==> src/rtl/seg_scan_reader.sv <==
// Seven-segment scan receiver. It registers the multiplexed segment bus, waits for each digit
// to stay stable, decodes the 3-bit value and dp, and reports captures, frames and illegal patterns.
module seg_scan_reader #(
    parameter int NUM_DIGITS    = 8,
    parameter int STABLE_CYCLES = 4
) (
    input  logic                    clk,
    input  logic                    rst_n,
    input  logic [8:0]              seg,
    input  logic [NUM_DIGITS-1:0]   dig_sel,
    input  logic                    err_clr,
    output logic [3*NUM_DIGITS-1:0] digits,
    output logic [NUM_DIGITS-1:0]   dps,
    output logic                    cap_valid,
    output logic [2:0]              cap_idx,
    output logic                    cap_err,
    output logic                    frame_done,
    output logic                    err_sticky
);

    localparam logic [7:0] STABLE = 8'(STABLE_CYCLES);

    typedef enum logic [1:0] {IDLE, SETTLE, CAPTURE, HOLD} state_e;

    function automatic logic one_hot_low(input logic [NUM_DIGITS-1:0] sel);
        logic [NUM_DIGITS-1:0] act;
        act = ~sel;
        return (act != '0) && ((act & (act - NUM_DIGITS'(1))) == '0);
    endfunction

    function automatic logic [2:0] low_index(input logic [NUM_DIGITS-1:0] sel);
        logic [2:0] idx;
        idx = '0;
        for (int i = 0; i < NUM_DIGITS; i++) begin
            if (!sel[i]) idx = 3'(i);
        end
        return idx;
    endfunction

    // Returns {illegal, value}; anything outside the 0-7 table decodes as 0.
    function automatic logic [3:0] decode(input logic [6:0] p);
        case (p)
            7'h3F:   decode = 4'b0_000;
            7'h06:   decode = 4'b0_001;
            7'h5B:   decode = 4'b0_010;
            7'h4F:   decode = 4'b0_011;
            7'h66:   decode = 4'b0_100;
            7'h6D:   decode = 4'b0_101;
            7'h7D:   decode = 4'b0_110;
            7'h07:   decode = 4'b0_111;
            default: decode = 4'b1_000;
        endcase
    endfunction

    logic [7:0]              seg_q, seg_d;
    logic [NUM_DIGITS-1:0]   sel_q, sel_d;
    logic [7:0]              cnt_q, cnt_d;
    state_e                  state_q, state_d;
    logic [3*NUM_DIGITS-1:0] digits_q, digits_d;
    logic [NUM_DIGITS-1:0]   dps_q, dps_d;
    logic [NUM_DIGITS-1:0]   seen_q, seen_d;
    logic                    cap_valid_q, cap_valid_d;
    logic [2:0]              cap_idx_q, cap_idx_d;
    logic                    cap_err_q, cap_err_d;
    logic                    frame_done_q, frame_done_d;
    logic                    err_sticky_q, err_sticky_d;

    logic                    changed;
    logic                    sel_ok;
    logic                    in_ok;
    logic [3:0]              dec;
    logic [2:0]              idx;
    logic [NUM_DIGITS-1:0]   seen_next;
    logic                    seg_unused;

    assign seg_unused = seg[8];

    // A change is a new sample that differs from the one currently held in the input stage.
    assign changed = {seg[7:0], dig_sel} != {seg_q, sel_q};
    assign sel_ok  = one_hot_low(sel_q);
    assign in_ok   = one_hot_low(dig_sel);

    always_comb begin
        // NOTE: every combinational output gets a default first so no path leaves it unassigned (no latch).
        seg_d = seg[7:0];
        sel_d = dig_sel;
        cnt_d = cnt_q;
        if (changed || !sel_ok) begin
            cnt_d = '0;
        end else if (cnt_q != STABLE) begin
            cnt_d = cnt_q + 8'd1;
        end
    end

    always_comb begin
        state_d = state_q;
        case (state_q)
            IDLE:    if (sel_ok) state_d = SETTLE;
            SETTLE: begin
                if (cnt_d == STABLE) state_d = CAPTURE;
                else if (!sel_ok)    state_d = IDLE;
            end
            CAPTURE: state_d = HOLD;
            HOLD:    if (cnt_d != STABLE) state_d = in_ok ? SETTLE : IDLE;
            default: state_d = IDLE;
        endcase
    end

    always_comb begin
        digits_d     = digits_q;
        dps_d        = dps_q;
        seen_d       = seen_q;
        cap_valid_d  = 1'b0;
        cap_idx_d    = cap_idx_q;
        cap_err_d    = 1'b0;
        frame_done_d = 1'b0;
        dec          = decode(seg_q[6:0]);
        idx          = low_index(sel_q);
        seen_next    = seen_q | (NUM_DIGITS'(1) << idx);
        if (state_d == CAPTURE) begin
            cap_valid_d            = 1'b1;
            cap_idx_d              = idx;
            cap_err_d              = dec[3];
            digits_d[3*idx +: 3]   = dec[2:0];
            dps_d[idx]             = seg_q[7];
            if (&seen_next) begin
                frame_done_d = 1'b1;
                seen_d       = '0;
            end else begin
                seen_d       = seen_next;
            end
        end
        err_sticky_d = cap_err_d ? 1'b1 : (err_clr ? 1'b0 : err_sticky_q);
    end

    // NOTE: sequential state uses non-blocking assignments so all flops update from pre-edge values.
    always_ff @(posedge clk or negedge rst_n) begin
        if (!rst_n) begin
            seg_q        <= '0;
            sel_q        <= '1;
            cnt_q        <= '0;
            state_q      <= IDLE;
            digits_q     <= '0;
            dps_q        <= '0;
            seen_q       <= '0;
            cap_valid_q  <= 1'b0;
            cap_idx_q    <= '0;
            cap_err_q    <= 1'b0;
            frame_done_q <= 1'b0;
            err_sticky_q <= 1'b0;
        end else begin
            seg_q        <= seg_d;
            sel_q        <= sel_d;
            cnt_q        <= cnt_d;
            state_q      <= state_d;
            digits_q     <= digits_d;
            dps_q        <= dps_d;
            seen_q       <= seen_d;
            cap_valid_q  <= cap_valid_d;
            cap_idx_q    <= cap_idx_d;
            cap_err_q    <= cap_err_d;
            frame_done_q <= frame_done_d;
            err_sticky_q <= err_sticky_d;
        end
    end

    assign digits     = digits_q;
    assign dps        = dps_q;
    assign cap_valid  = cap_valid_q;
    assign cap_idx    = cap_idx_q;
    assign cap_err    = cap_err_q;
    assign frame_done = frame_done_q;
    assign err_sticky = err_sticky_q;

endmodule

==> config.mk <==
export PLATFORM = ihp-sg13g2
export DESIGN_NAME = seg_scan_reader
export DESIGN_NICKNAME = d
export VERILOG_FILES = /design/src/rtl/seg_scan_reader.sv
export SDC_FILE = /design/constraint.sdc
export NUM_CORES = 1
export LEC_CHECK = 0
export ABC_AREA = 1
export BUFFER_PORTS_ARGS = -buffer_cell sg13g2_buf_2
export CORE_AREA = 18 18 134 137
export DETAILED_ROUTE_END_ITERATION = 6
export DIE_AREA = 0 0 152 155
export PLACE_DENSITY = 0.84
export SETUP_SLACK_MARGIN = 0.05
export SLEW_MARGIN = 5
export SYNTH_ARGS = -nofsm -noshare
export SYNTH_HDL_FRONTEND = slang
export SYNTH_SLANG_ARGS = --single-unit
==> constraint.sdc <==
create_clock -name clk -period 3.35 [get_ports clk]
set_input_delay 1.005 -clock clk [delete_from_list [all_inputs] [get_ports clk]]
set_output_delay 1.005 -clock clk [all_outputs]
set_load 0.01 [all_outputs]
# Yosys cells after proc, flatten, opt, wreduce, memory -nomap -nowiden
# Index checks and enable logic that the tools add are counted.
classes:
  n_addsub: 4
  n_mul: 1
  order_cmp: 2
  eq_ne: 16
  shifts: 3
  muxes: 27
  bitwise_logic: 5
  reduce_logical: 12
op_table:
  columns: ["op", "count"]
  rows:
  - ["$eq A7 B7 Y1 const B", 5]
  - ["$neg A5 Y34", 1]
  - ["$shift A3 B34 Y24 const A", 1]
  - ["$shiftx A3 B34 Y24", 1]
  - ["$pmux W4 S8", 1]
  - ["$bwmux W24", 1]
  - ["$mux W8", 3]
  - ["$mux W3", 6]
  - ["$and A8 B8 Y8", 2]
  - ["$logic_not A8 Y1", 2]
  - ["$ne A16 B16 Y1", 1]
  - ["$ne A8 B3 Y1 const B", 2]
  - ["$not A8 Y8", 2]
  - ["$reduce_bool A8 Y1", 2]
  - ["$sub A8 B1 Y8 const B", 2]
  - ["$eq A7 B3 Y1 const B", 2]
  - ["$mux W1", 9]
  - ["$add A8 B1 Y8 const B", 1]
  - ["$bwmux W8", 1]
  - ["$eq A8 B3 Y1 const B", 1]
  - ["$mux W2", 4]
  - ["$or A8 B8 Y8", 1]
  - ["$pmux W2 S4", 1]
  - ["$reduce_and A8 Y1", 1]
  - ["13 further kinds", 17]
totals:
  ff_bits: 73
  inputBits: 20
  out_inout_bits: 39

# Logic depth before layout (Yosys ltp)
# Gate-level depths: netlist of the first run.
logic_depth:
  ltp_word: 14
  ltp_mapped: 16
  depth_no_buf: 13

# Worst setup path before layout of the first run
# Ideal clock, no wire load.
synth_path:
  path_type: "input port to flip-flop"
  from: "input seg[0]"
  to: "register seen_q[0]"
  setup_ps: 126
  arrival_ps: 2007
  required_ps: 3224
  setup_slack_ps: 1217
  path_stages: 14
  path_buffers: 2
  cell_sequence: "xnor2_1 -> inv_1 -> nor2_1 -> nand2_1 -> nor2_1 -> nand2_1 -> nor2_2 -> nand2_2 -> nor2_2 -> nand3_1 -> buf_4 -> nor2b_2 -> buf_8 -> a21oi_1"
synth_via:
  elab_chain_cells: 7
  word_cells_on_any_way: 9
  classes_between: "eq/ne: 4; mux: 4; reduce/logical: 1"
synth_lines:
  columns: ["element", "line", "text"]
  rows:
  - ["start: declaration", "9", "input logic [8:0] seg,"]
  - ["$ne A16 B16 Y1 *", "79", "assign changed = {seg[7:0], dig_sel} != {seg_q, sel_q};"]
  - ["$logic_or A1 B1 Y1 *", "88", "if (changed || !sel_ok) begin"]
  - ["$mux W8 *", "88", null]
  - ["$ne A8 B3 Y1 or $eq A8 B3 Y1 (tied branches)", "104, 100", null]
  - ["$mux W2 (on tied branches)", "104, 100", null]
  - ["$pmux W2 S4 *", "97", "case (state_q)"]
  - ["$eq A2 B2 Y1 *", "120", "if (state_d == CAPTURE) begin"]
  - ["end signal: assignment", "158", "seen_q <= seen_d;"]
  - ["end: declaration", "61", "logic [NUM_DIGITS-1:0] seen_q, seen_d;"]
# Mark *: on every way between the ends. The rest lies on a longest branch, timed or not.
# A chain may end at the register's enable or synchronous reset.

# Worst setup path in the final report of the first run
layout_path:
  from: "input seg[0]"
  to: "register digits_q[13] (netlist: digits[13])"
layout_via:
  elab_chain_cells: 7
  word_cells_on_any_way: 9
  classes_between: "eq/ne: 4; mux: 4; reduce/logical: 1"
layout_lines:
  columns: ["element", "line", "text"]
  rows:
  - ["$ne A16 B16 Y1 *", "79", null]
  - ["$logic_or A1 B1 Y1 *", "88", null]
  - ["$mux W8 *", "88", null]
  - ["named net cnt_d[2]", "57", "logic [7:0] cnt_q, cnt_d;"]
  - ["$ne A8 B3 Y1 or $eq A8 B3 Y1 (tied branches)", "104, 100", null]
  - ["$mux W2 (on tied branches)", "104, 100", null]
  - ["$pmux W2 S4 *", "97", null]
  - ["$eq A2 B2 Y1 *", "120", null]
  - ["end signal: assignment", "156", "digits_q <= digits_d;"]
  - ["end: declaration", "59", "logic [3*NUM_DIGITS-1:0] digits_q, digits_d;"]
# The timed path passes the listed nets; every way through them passes the cells marked *.

==> metrics.txt, run 1 <==
Slew Viols, Final=0; Mapped Cells=between 400 and 500; Power Total=approximately 1.9 mW; Die Ht=roughly 160 um; CP peak stage delay=~0.24 ns; ratio of final minimum period to clock period=about three quarters; P_int=~1.6 mW; WP data arrival=around 2.7 ns; Total GRT Usage=under 10%; Gate power share=between 4 and 5%; Slew headroom=86.7%; largest net degree at the start of global routing=17; worst-margin pin slew=roughly 0.33 ns; Initial Util=53.2%; Nets=600; n_diodes=0; drt first pass iters=4; Max Cap Viol=0; gp weighted congestion=~0.51; Worst-Skew Late Latency=0.33 ns; boundary pin count=a little under 60; num rows=31; area grow syn2layout=12.0%; WS Path Type=in -> reg; register area share after synthesis=49.6%; Crit. End Element=register; Synth Cell Area=between 7000 and 8000 um^2; most used cell, CP=nand2_1; CTS tree=built; fmax=407 MHz; detailed placer's ending HPWL=between 10,000 and 15,000 um; max-fanout violation count=1; Taps Inserted=0; ANT nets after route=0; Tmin final=2.46 ns; critical path's slowest cell=nor3_2; Worst Hold Class=reg -> reg; crit start category=primary input; CP max FO=8; maximum root-to-sink buffer count=2; Die Area=between 20,000 and 25,000 um^2; commonest non-fill, non-tap cell in the layout=nand2_1; CTS resizes=0; Yosys reg bits=73; share of post-route cells with drive strength above 1=16.1%; number of port buffers=57; Placeable Area=13,600 um^2; die width=152 um; Worst-path clk slew=around 0.03 ns; clock power share=about 32%; setup tns final=0 ns; final WL=about 13,000 um; Via Count=approximately 3,400; initial antenna violation count=0; final setup fails=0; routed vias/inst=5.80; commonest cells after routing, fill and taps aside=121 x nand2_1, 75 x inv_1, 73 x dfrbpq_1; RSZ-0062 raised after global routing=no; initial DRC count=between 200 and 300; status=finished, violations left; violated checks=max-fanout violations; H-tree depth=4; DRC=0; vias in the first global route=between 3,000 and 4,000; power share of the sequential group=about 64%; root buffer cell=buf_4; VDD IR max=~0.0029 V; pwr dens=approximately 230 nW/um^2; switching pwr=about 0.29 mW; CTS Sinks=73; Ys Warns=1; Cells after DPL=561; Sw Ratio=between 10% and 20%; Primary FF master, synth=dfrbpq_1; first-pass GRT wire length=21,400 um; postcts setup bufs=0; fin cells=just under 600; Yosys cell types=28; worst clock skew=0.00559 ns; leakage=about 380 nW; number of buffers created by CTS=17; Final Hold Viols=0; Hold Buf Count CTS=0; syn nets=between 500 and 600; WL/cell=22.3 um; worst-path cell chain=buf_2, xnor2_1, inv_1, nor2_1, nand2_1, nor2_1, nand2_1, nor2_2, nand2_2, inv_1, nand2_1, nor3_2, buf_1, buf_1, nand3_1, nand2_1; global route overflow=0; syn avg cell area=14.5 um^2; CP Data Required Time=3.56 ns
[worst max-delay path, delay by kind of cell]
family	cells	cell delay, ns
xor+xnor	1	0.13
buf+inv	5	0.55
simple gates	10	0.97
[power by group through the flow]
stage	registers, mW	clock network, mW	logic, mW
final	1.18	0.598	0.0777
after global routing	1.18	0.647	0.0877
after CTS	1.18	0.609	0.0776
after detailed placement	1.19	0	0.0769
after global placement	1.19	0	0.0735
after floorplan	1.18	0	0.0496
[synth_stat cells (7+ instances only)]
master | instances | area [um^2]
inv_1 | 68 | 370
nor3_1 | 18 | 163
nor2_2 | 8 | 87.1
xor2_1 | 10 | 145
o21ai_1 | 7 | 63.5
nor2b_1 | 11 | 99.8
xnor2_1 | 16 | 232
nand3_1 | 46 | 417
a21oi_1 | 17 | 154
dfrbpq_1 | 73 | 3580
nand2_1 | 121 | 878
nand4_1 | 13 | 142
nor2_1 | 51 | 370
[path summary, 6_finish.rpt]
check	start	endpoint	slack, ns	depth (start not counted)
worst max-delay path	seg[0]	digits[13]$_DFFE_PN0P_	0.89	16
worst min-delay path	digits[16]$_DFFE_PN0P_	digits[16]$_DFFE_PN0P_	0.29	2
worst max register to register	seg_q[0]$_DFF_PN0_	digits[13]$_DFFE_PN0P_	1.39	15
worst min register to register	digits[16]$_DFFE_PN0P_	digits[16]$_DFFE_PN0P_	0.29	2
max in group asynchronous	rst_n	dps[2]$_DFFE_PN0P_	1.67	4
min in group asynchronous	rst_n	cap_err$_DFF_PN0_	0.91	1
[metrics by stage]
step / hold slack, ns / instance area, um^2 / utilization (%) / setup slack, ns
6_report: 0.286 / 8070 / 59.6 / 0.893
4_1_cts: 0.290 / 8070 / 59.6 / 0.883
3_5_place_dp: 0.279 / 7640 / 56.4 / 0.573
3_3_place_gp: 0.277 / 7640 / 56.4 / 0.679
5_1_grt: 0.303 / 8070 / 59.6 / 0.743
2_1_floorplan: 0.271 / 7210 / - / 1.22
[kinds of logic after synthesis]
| family | after synthesis | share of synthesized area [%] |
|---|---|---|
| AO/OA/AOI/OAI | 27 | 3.58 |
| flip-flops | 73 | 49.6 |
| AND/OR/NAND/NOR | 285 | 32.8 |
| XOR/XNOR | 26 | 5.24 |
| buffers and inverters | 86 | 8.79 |
[state kept, by name, indices dropped and copies added (netlist names)]
name        cells
state_q         2
frame_done      1
cnt_q           8
err_sticky      1
digits         24
dps             8
cap_idx         3
seen_q          8
cap_valid       1
seg_q           8
cap_err         1
sel_q           8
[final cells by class]
type,count,area (um^2)
multi-input cells,338,3000
inverters,70,385
fillers,727,5480
clock buffers,17,392
flip-flops and latches,73,3580
clock inverters,7,38.1
repair buffers,80,684
[layer usage]
metal | routed length [um] | global-route usage, % | share of wire (%) | vias up
Metal1 | - | - | - | 1793
Metal2 | 7090 | 21.6 | 54 | 1495
Metal3 | 5460 | 11.6 | 42 | 107
Metal4 | 477 | 0.0396 | 3.7 | 0
Metal5 | 0 | 0 | 0 | -
Power figures use the tool's default switching activity.
==> run 2: changes to the inputs <==
--- a/config.mk
+++ b/config.mk
@@ -5,11 +5,11 @@
 export SDC_FILE = /design/constraint.sdc
 export NUM_CORES = 1
 export LEC_CHECK = 0
-export ABC_AREA = 1
+export ABC_AREA = 0
 export BUFFER_PORTS_ARGS = -buffer_cell sg13g2_buf_2
-export CORE_AREA = 18 18 134 137
+export CORE_AREA = 18 18 131 134
 export DETAILED_ROUTE_END_ITERATION = 6
-export DIE_AREA = 0 0 152 155
+export DIE_AREA = 0 0 149 152
 export PLACE_DENSITY = 0.84
 export SETUP_SLACK_MARGIN = 0.05
 export SLEW_MARGIN = 5
==> constraint.sdc (replaced) <==
create_clock -name clk -period 2 [get_ports clk]
set_input_delay 0.6 -clock clk [delete_from_list [all_inputs] [get_ports clk]]
set_output_delay 0.6 -clock clk [all_outputs]
set_load 0.01 [all_outputs]
==> metrics.txt, run 2 <==
clock power share=between 30 and 40%; pwr dens=411 nW/um^2; WS Path Type=reg -> reg; largest net degree at the start of global routing=17; register area share after synthesis=roughly 56%; commonest non-fill, non-tap cell in the layout=dfrbpq_1; Die Ht=about 150 um; crit start category=register; die width=around 150 um; worst-case reg-to-reg path depth=8; Sw Ratio=~15%; final hold slack=a little under 0.3 ns; ratio of final minimum period to clock period=around 85%; r2r endpoint=digits[6]$_DFFE_PN0P_; first-pass GRT wire length=between 15,000 and 20,000 um; Taps Inserted=0; Worst Hold Class=reg -> reg; Max Cap Viol=0; Final Hold Viols=0; Primary FF master, synth=dfrbpq_1; Commonest cells post-synth=73 x dfrbpq_1, 36 x mux2_1, 26 x inv_1; worst clock skew=0.00432 ns; power share of the sequential group=between 60% and 70%; CP max FO=7; initial antenna violation count=0; routed vias/inst=around 6.2; ANT nets after route=0; num rows=30; Gate power share=~3.5%; fmax=roughly 590 MHz; Hold Path End=seen_q[3]$_DFFE_PN0P_; Hold Buf Count CTS=0; Worst-path clk slew=around 0.03 ns; drt first pass iters=4; Worst-Skew Late Latency=roughly 0.34 ns; boundary pin count=between 50 and 60; detailed placer's ending HPWL=roughly 9000 um; Placeable Area=approximately 13,000 um^2; commonest cells after routing, fill and taps aside=73 x dfrbpq_1, 66 x buf_2, 36 x mux2_1; Mapped Cells=330; cell taking the most area after synthesis=dfrbpq_1; global route overflow=0; violated checks=max-fanout violations; share of post-route cells with drive strength above 1=19.6%; H-tree depth=4; P_int=about 2.6 mW; syn nets=350; number of buffers created by CTS=17; Yosys top cell area share=around 56%; Slew headroom=approximately 85%; gp weighted congestion=between 0.4 and 0.5; Place WS=-0.0250 ns; final WL=11,400 um; CTS Sinks=73; maximum root-to-sink buffer count=2; DRC=0; n_diodes=0; Tmin final=1.70 ns; VDD IR max=between 0.005 and 0.006 V; Ys Warns=1; R2R setup slack=between 0.3 and 0.4 ns; Synth Cell Area=approximately 6300 um^2; worst-margin pin slew=~0.36 ns; Yosys cell types=28; Initial Util=between 40% and 50%; Nets=~450; WP data arrival=1.91 ns; setup tns final=0 ns; worst r2r src=cnt_q[0]$_DFF_PN0_; max-fanout violation count=1; WL/cell=roughly 26 um; switching pwr=~0.48 mW; vias in the first global route=about 2,800; final setup fails=0; most frequent cell after synthesis=dfrbpq_1; Via Count=2,737; leakage=~370 nW; CTS tree=built; RSZ-0062 raised after global routing=no; Final WS setup=0.302 ns; Yosys reg bits=73; main area contributors after synthesis=dfrbpq_1 56%, mux2_1 10%, xnor2_1 3.0%; max reg flops=24; CP Data Required Time=around 2.2 ns; Total GRT Usage=7.13%; Worst Hold Depth=2; Crit. End Element=register; syn avg cell area=about 19 um^2; status=finished, violations left; HP Start=seen_q[3]$_DFFE_PN0P_; area grow syn2layout=18.3%; Die Area=~23,000 um^2; initial DRC count=about 150; Slew Viols, Final=0; number of port buffers=57; root buffer cell=buf_4
run 2: area by class of cell:
class                      count  area (um^2)
clock inverter                 7         38.1
inverter                      26          142
multi-input combinational    218         2510
timing repair buffer          98          846
clock buffer                  17          392
sequential                    73         3580
fill                         646         5230
run 2: cells by family (layout without fill, tap and decap cells):
logic type             after synthesis  in the layout  synth area share (%)
flip-flops                          73             73                  56.4
buffers and inverters               39            148                  4.00
XOR/XNOR                            25             25                  5.72
AND/OR/NAND/NOR                    112            112                  16.4
multiplexers                        36             36                  10.3
AO/OA/AOI/OAI                       45             45                  7.18
run 2: worst max path at each step:
stage / to / start / cells past startpoint
global route: digits[6]$_DFFE_PN0P_ / cnt_q[0]$_DFF_PN0_ / 8
global placement: digits[3]$_DFFE_PN0P_ / dig_sel[2] / 9
CTS: digits[6]$_DFFE_PN0P_ / sel_q[2]$_DFF_PN1_ / 8
detailed placement: digits[5]$_DFFE_PN0P_ / dig_sel[2] / 9
finish: digits[6]$_DFFE_PN0P_ / cnt_q[0]$_DFF_PN0_ / 8
floorplan: digits[17]$_DFFE_PN0P_ / dig_sel[7] / 7
run 2: worst max-delay path: stages (launching register included):
cell	delay, ns
dfrbpq_1	0.25
and4_1	0.22
nand4_1	0.14
a221oi_1	0.25
and2_1	0.22
buf_2	0.12
nand3_1	0.08
buf_2	0.13
mux2_1	0.15
run 2: repair_timing:
item                                    4_1_cts  5_1_grt
setup buffers                                 0        1
endpoints found under the setup margin        0       15
gates resized for setup                       0        0
run 2: through the flow:
step           cells  area, um^2  util [%]  power (mW)
2_1_floorplan    330        6340         -        2.04
3_3_place_gp     414        7070      55.5        2.09
5_1_grt          439        7510      58.9        3.19
4_1_cts          438        7500      58.9        3.11
6_report         439        7510      58.9        3.09
3_5_place_dp     414        7070      55.5        2.10
run 2: per-layer routing:
metal   track usage [%]  up-vias  share of wire, %  routed length, um
Metal4            0.139        6               3.8                436
Metal2             18.2     1210                54               6140
Metal3             10.9       98                42               4800
Metal1                -     1423                 -                  -
Metal5                0        -              0.21                 24
run 2: power by group through the flow:
stage,clock network [mW],logic [mW],registers [mW]
finish,1.01,0.109,1.97
global route,1.09,0.122,1.97
CTS,1.03,0.109,1.97
detailed placement,0,0.108,1.99
global placement,0,0.104,1.99
floorplan,0,0.0571,1.98
==> run 3: changes to the inputs <==
--- a/config.mk
+++ b/config.mk
@@ -7,10 +7,10 @@
 export LEC_CHECK = 0
 export ABC_AREA = 0
 export BUFFER_PORTS_ARGS = -buffer_cell sg13g2_buf_2
-export CORE_AREA = 18 18 131 134
+export CORE_AREA = 18 18 127 130
 export DETAILED_ROUTE_END_ITERATION = 6
-export DIE_AREA = 0 0 149 152
-export PLACE_DENSITY = 0.84
+export DIE_AREA = 0 0 145 148
+export PLACE_DENSITY = 0.85
 export SETUP_SLACK_MARGIN = 0.05
 export SLEW_MARGIN = 5
 export SYNTH_ARGS = -nofsm -noshare
==> constraint.sdc (replaced) <==
create_clock -name clk -period 1.75 [get_ports clk]
set_input_delay 0.525 -clock clk [delete_from_list [all_inputs] [get_ports clk]]
set_output_delay 0.525 -clock clk [all_outputs]
set_load 0.01 [all_outputs]
==> metrics.txt, run 3 (synthesized netlist as in run 2, its figures left out) <==
status=finished, violations left; violated checks=max-fanout violations; die width=roughly 150 um; worst-margin pin slew=0.394 ns; maximum root-to-sink buffer count=2; crit start category=register; H-tree depth=4; commonest non-fill, non-tap cell in the layout=dfrbpq_1; worst-case reg-to-reg path depth=8; Crit. End Element=register; Initial Util=between 50% and 60%; Taps Inserted=0; worst r2r src=sel_q[2]$_DFF_PN1_; worst setup path endpoint=digits[17]$_DFFE_PN0P_; origin of the worst setup path=sel_q[2]$_DFF_PN1_; leakage=308 nW; setup tns final=0 ns; R2R setup slack=~0.11 ns; Placeable Area=about 12,000 um^2; drt first pass iters=4; Worst-Skew Late Latency=0.33 ns; routed vias/inst=a little over 6; share of post-route cells with drive strength above 1=20.9%; largest net degree at the start of global routing=17; detailed placer's ending HPWL=approximately 9000 um; CP Data Required Time=between 1.5 and 2 ns; Final WS setup=between 0.1 and 0.15 ns; max reg flops=24; Routed Metal2 length=between 5000 and 6000 um; initial antenna violation count=0; WP data arrival=between 1.5 and 2 ns; root buffer cell=buf_4; n_diodes=0; Routed Metal4 length=around 480 um; Worst-path clk slew=~0.030 ns; Final Hold Viols=0; gp weighted congestion=roughly 0.5; final core occ=65.2%; final hold slack=about 0.29 ns; worst clock skew=0.00727 ns; Hold Buf Count CTS=0; number of buffers created by CTS=17; Die Area=~21,000 um^2; Nets=roughly 480; Worst Hold Class=in -> reg; Tmin final=1.64 ns; RSZ-0062 raised after global routing=yes; Place WS=-0.146 ns; Die Ht=around 150 um; vias in the first global route=~2,800; initial DRC count=approximately 120; commonest cells after routing, fill and taps aside=73 x dfrbpq_1, 69 x buf_2, 50 x buf_1; first-pass GRT wire length=18,200 um; WS Path Type=reg -> reg; CP max FO=6; CTS Sinks=between 70 and 80; ANT nets after route=0; boundary pin count=around 60; global route overflow=0; Slew Viols, Final=0; DRC=0; Metal3 routed WL=4840 um; ratio of final minimum period to clock period=93.8%; max-fanout violation count=1; r2r endpoint=digits[17]$_DFFE_PN0P_; Max Cap Viol=0; pwr dens=roughly 450 nW/um^2; VDD IR max=roughly 0.0048 V; Power Total=3.52 mW; final WL=approximately 11,000 um; Slew headroom=approximately 84%; final setup fails=0; number of port buffers=57; num rows=29; area grow syn2layout=22.1%; CTS tree=built; Total GRT Usage=between 7 and 8%; fmax=just over 600 MHz; Via Count=roughly 2,800; WL/cell=about 24 um
[run 3: timing repair]
action                                  4_1_cts  5_1_grt
setup buffers                                 0       12
endpoints found under the setup margin        0       32
hold endpoints to repair                      0        0
gates resized for setup                       0        8
[run 3: critical path: stages, from the launching register on]
cell and delay [ns]:
dfrbpq_1 0.20, nor4_2 0.24, xnor2_1 0.14, a22oi_1 0.14, a221oi_1 0.18, buf_2 0.13
buf_2 0.09, and4_2 0.22, mux2_1 0.18
[run 3: layer usage]
metal	track usage, %	share of wire (%)
Metal3	11.5	43
Metal5	0	0.11
Metal2	20.0	53
Metal4	0	4.2
[run 3: worst min-delay path by stage]
| stage | depth (start not counted) | startpoint | to | slack, ns |
|---|---|---|---|---|
| floorplan | 2 | seen_q[3]$_DFFE_PN0P_ | seen_q[3]$_DFFE_PN0P_ | 0.27 |
| global placement | 2 | err_sticky$_DFFE_PN0P_ | err_sticky$_DFFE_PN0P_ | 0.28 |
| detailed placement | 2 | seen_q[3]$_DFFE_PN0P_ | seen_q[3]$_DFFE_PN0P_ | 0.29 |
| CTS | 1 | seg[7] | seg_q[7]$_DFF_PN0_ | 0.28 |
| global route | 1 | seg[7] | seg_q[7]$_DFF_PN0_ | 0.26 |
| finish | 1 | seg[2] | seg_q[2]$_DFF_PN0_ | 0.29 |
[run 3: report_power, final]
group,total [mW],switching (mW),internal (mW)
Clock,1.13,0.428,0.700
Sequential,2.25,0.0177,2.23
Combinational,0.135,0.0785,0.0564
[run 3: stage by stage]
stage	instances	instance area, um^2
finish	464	7750
global route	464	7750
CTS	452	7640
detailed placement	428	7210
global placement	428	7210
floorplan	330	6360
[run 3: final cells by class]
| class | count | area (um^2) |
|---|---|---|
| fillers | 577 | 4140 |
| flip-flops and latches | 73 | 3580 |
| multi-input cells | 218 | 2530 |
| repair buffers | 123 | 1070 |
| clock buffers | 17 | 392 |
| inverters | 26 | 143 |
| clock inverters | 7 | 38.1 |
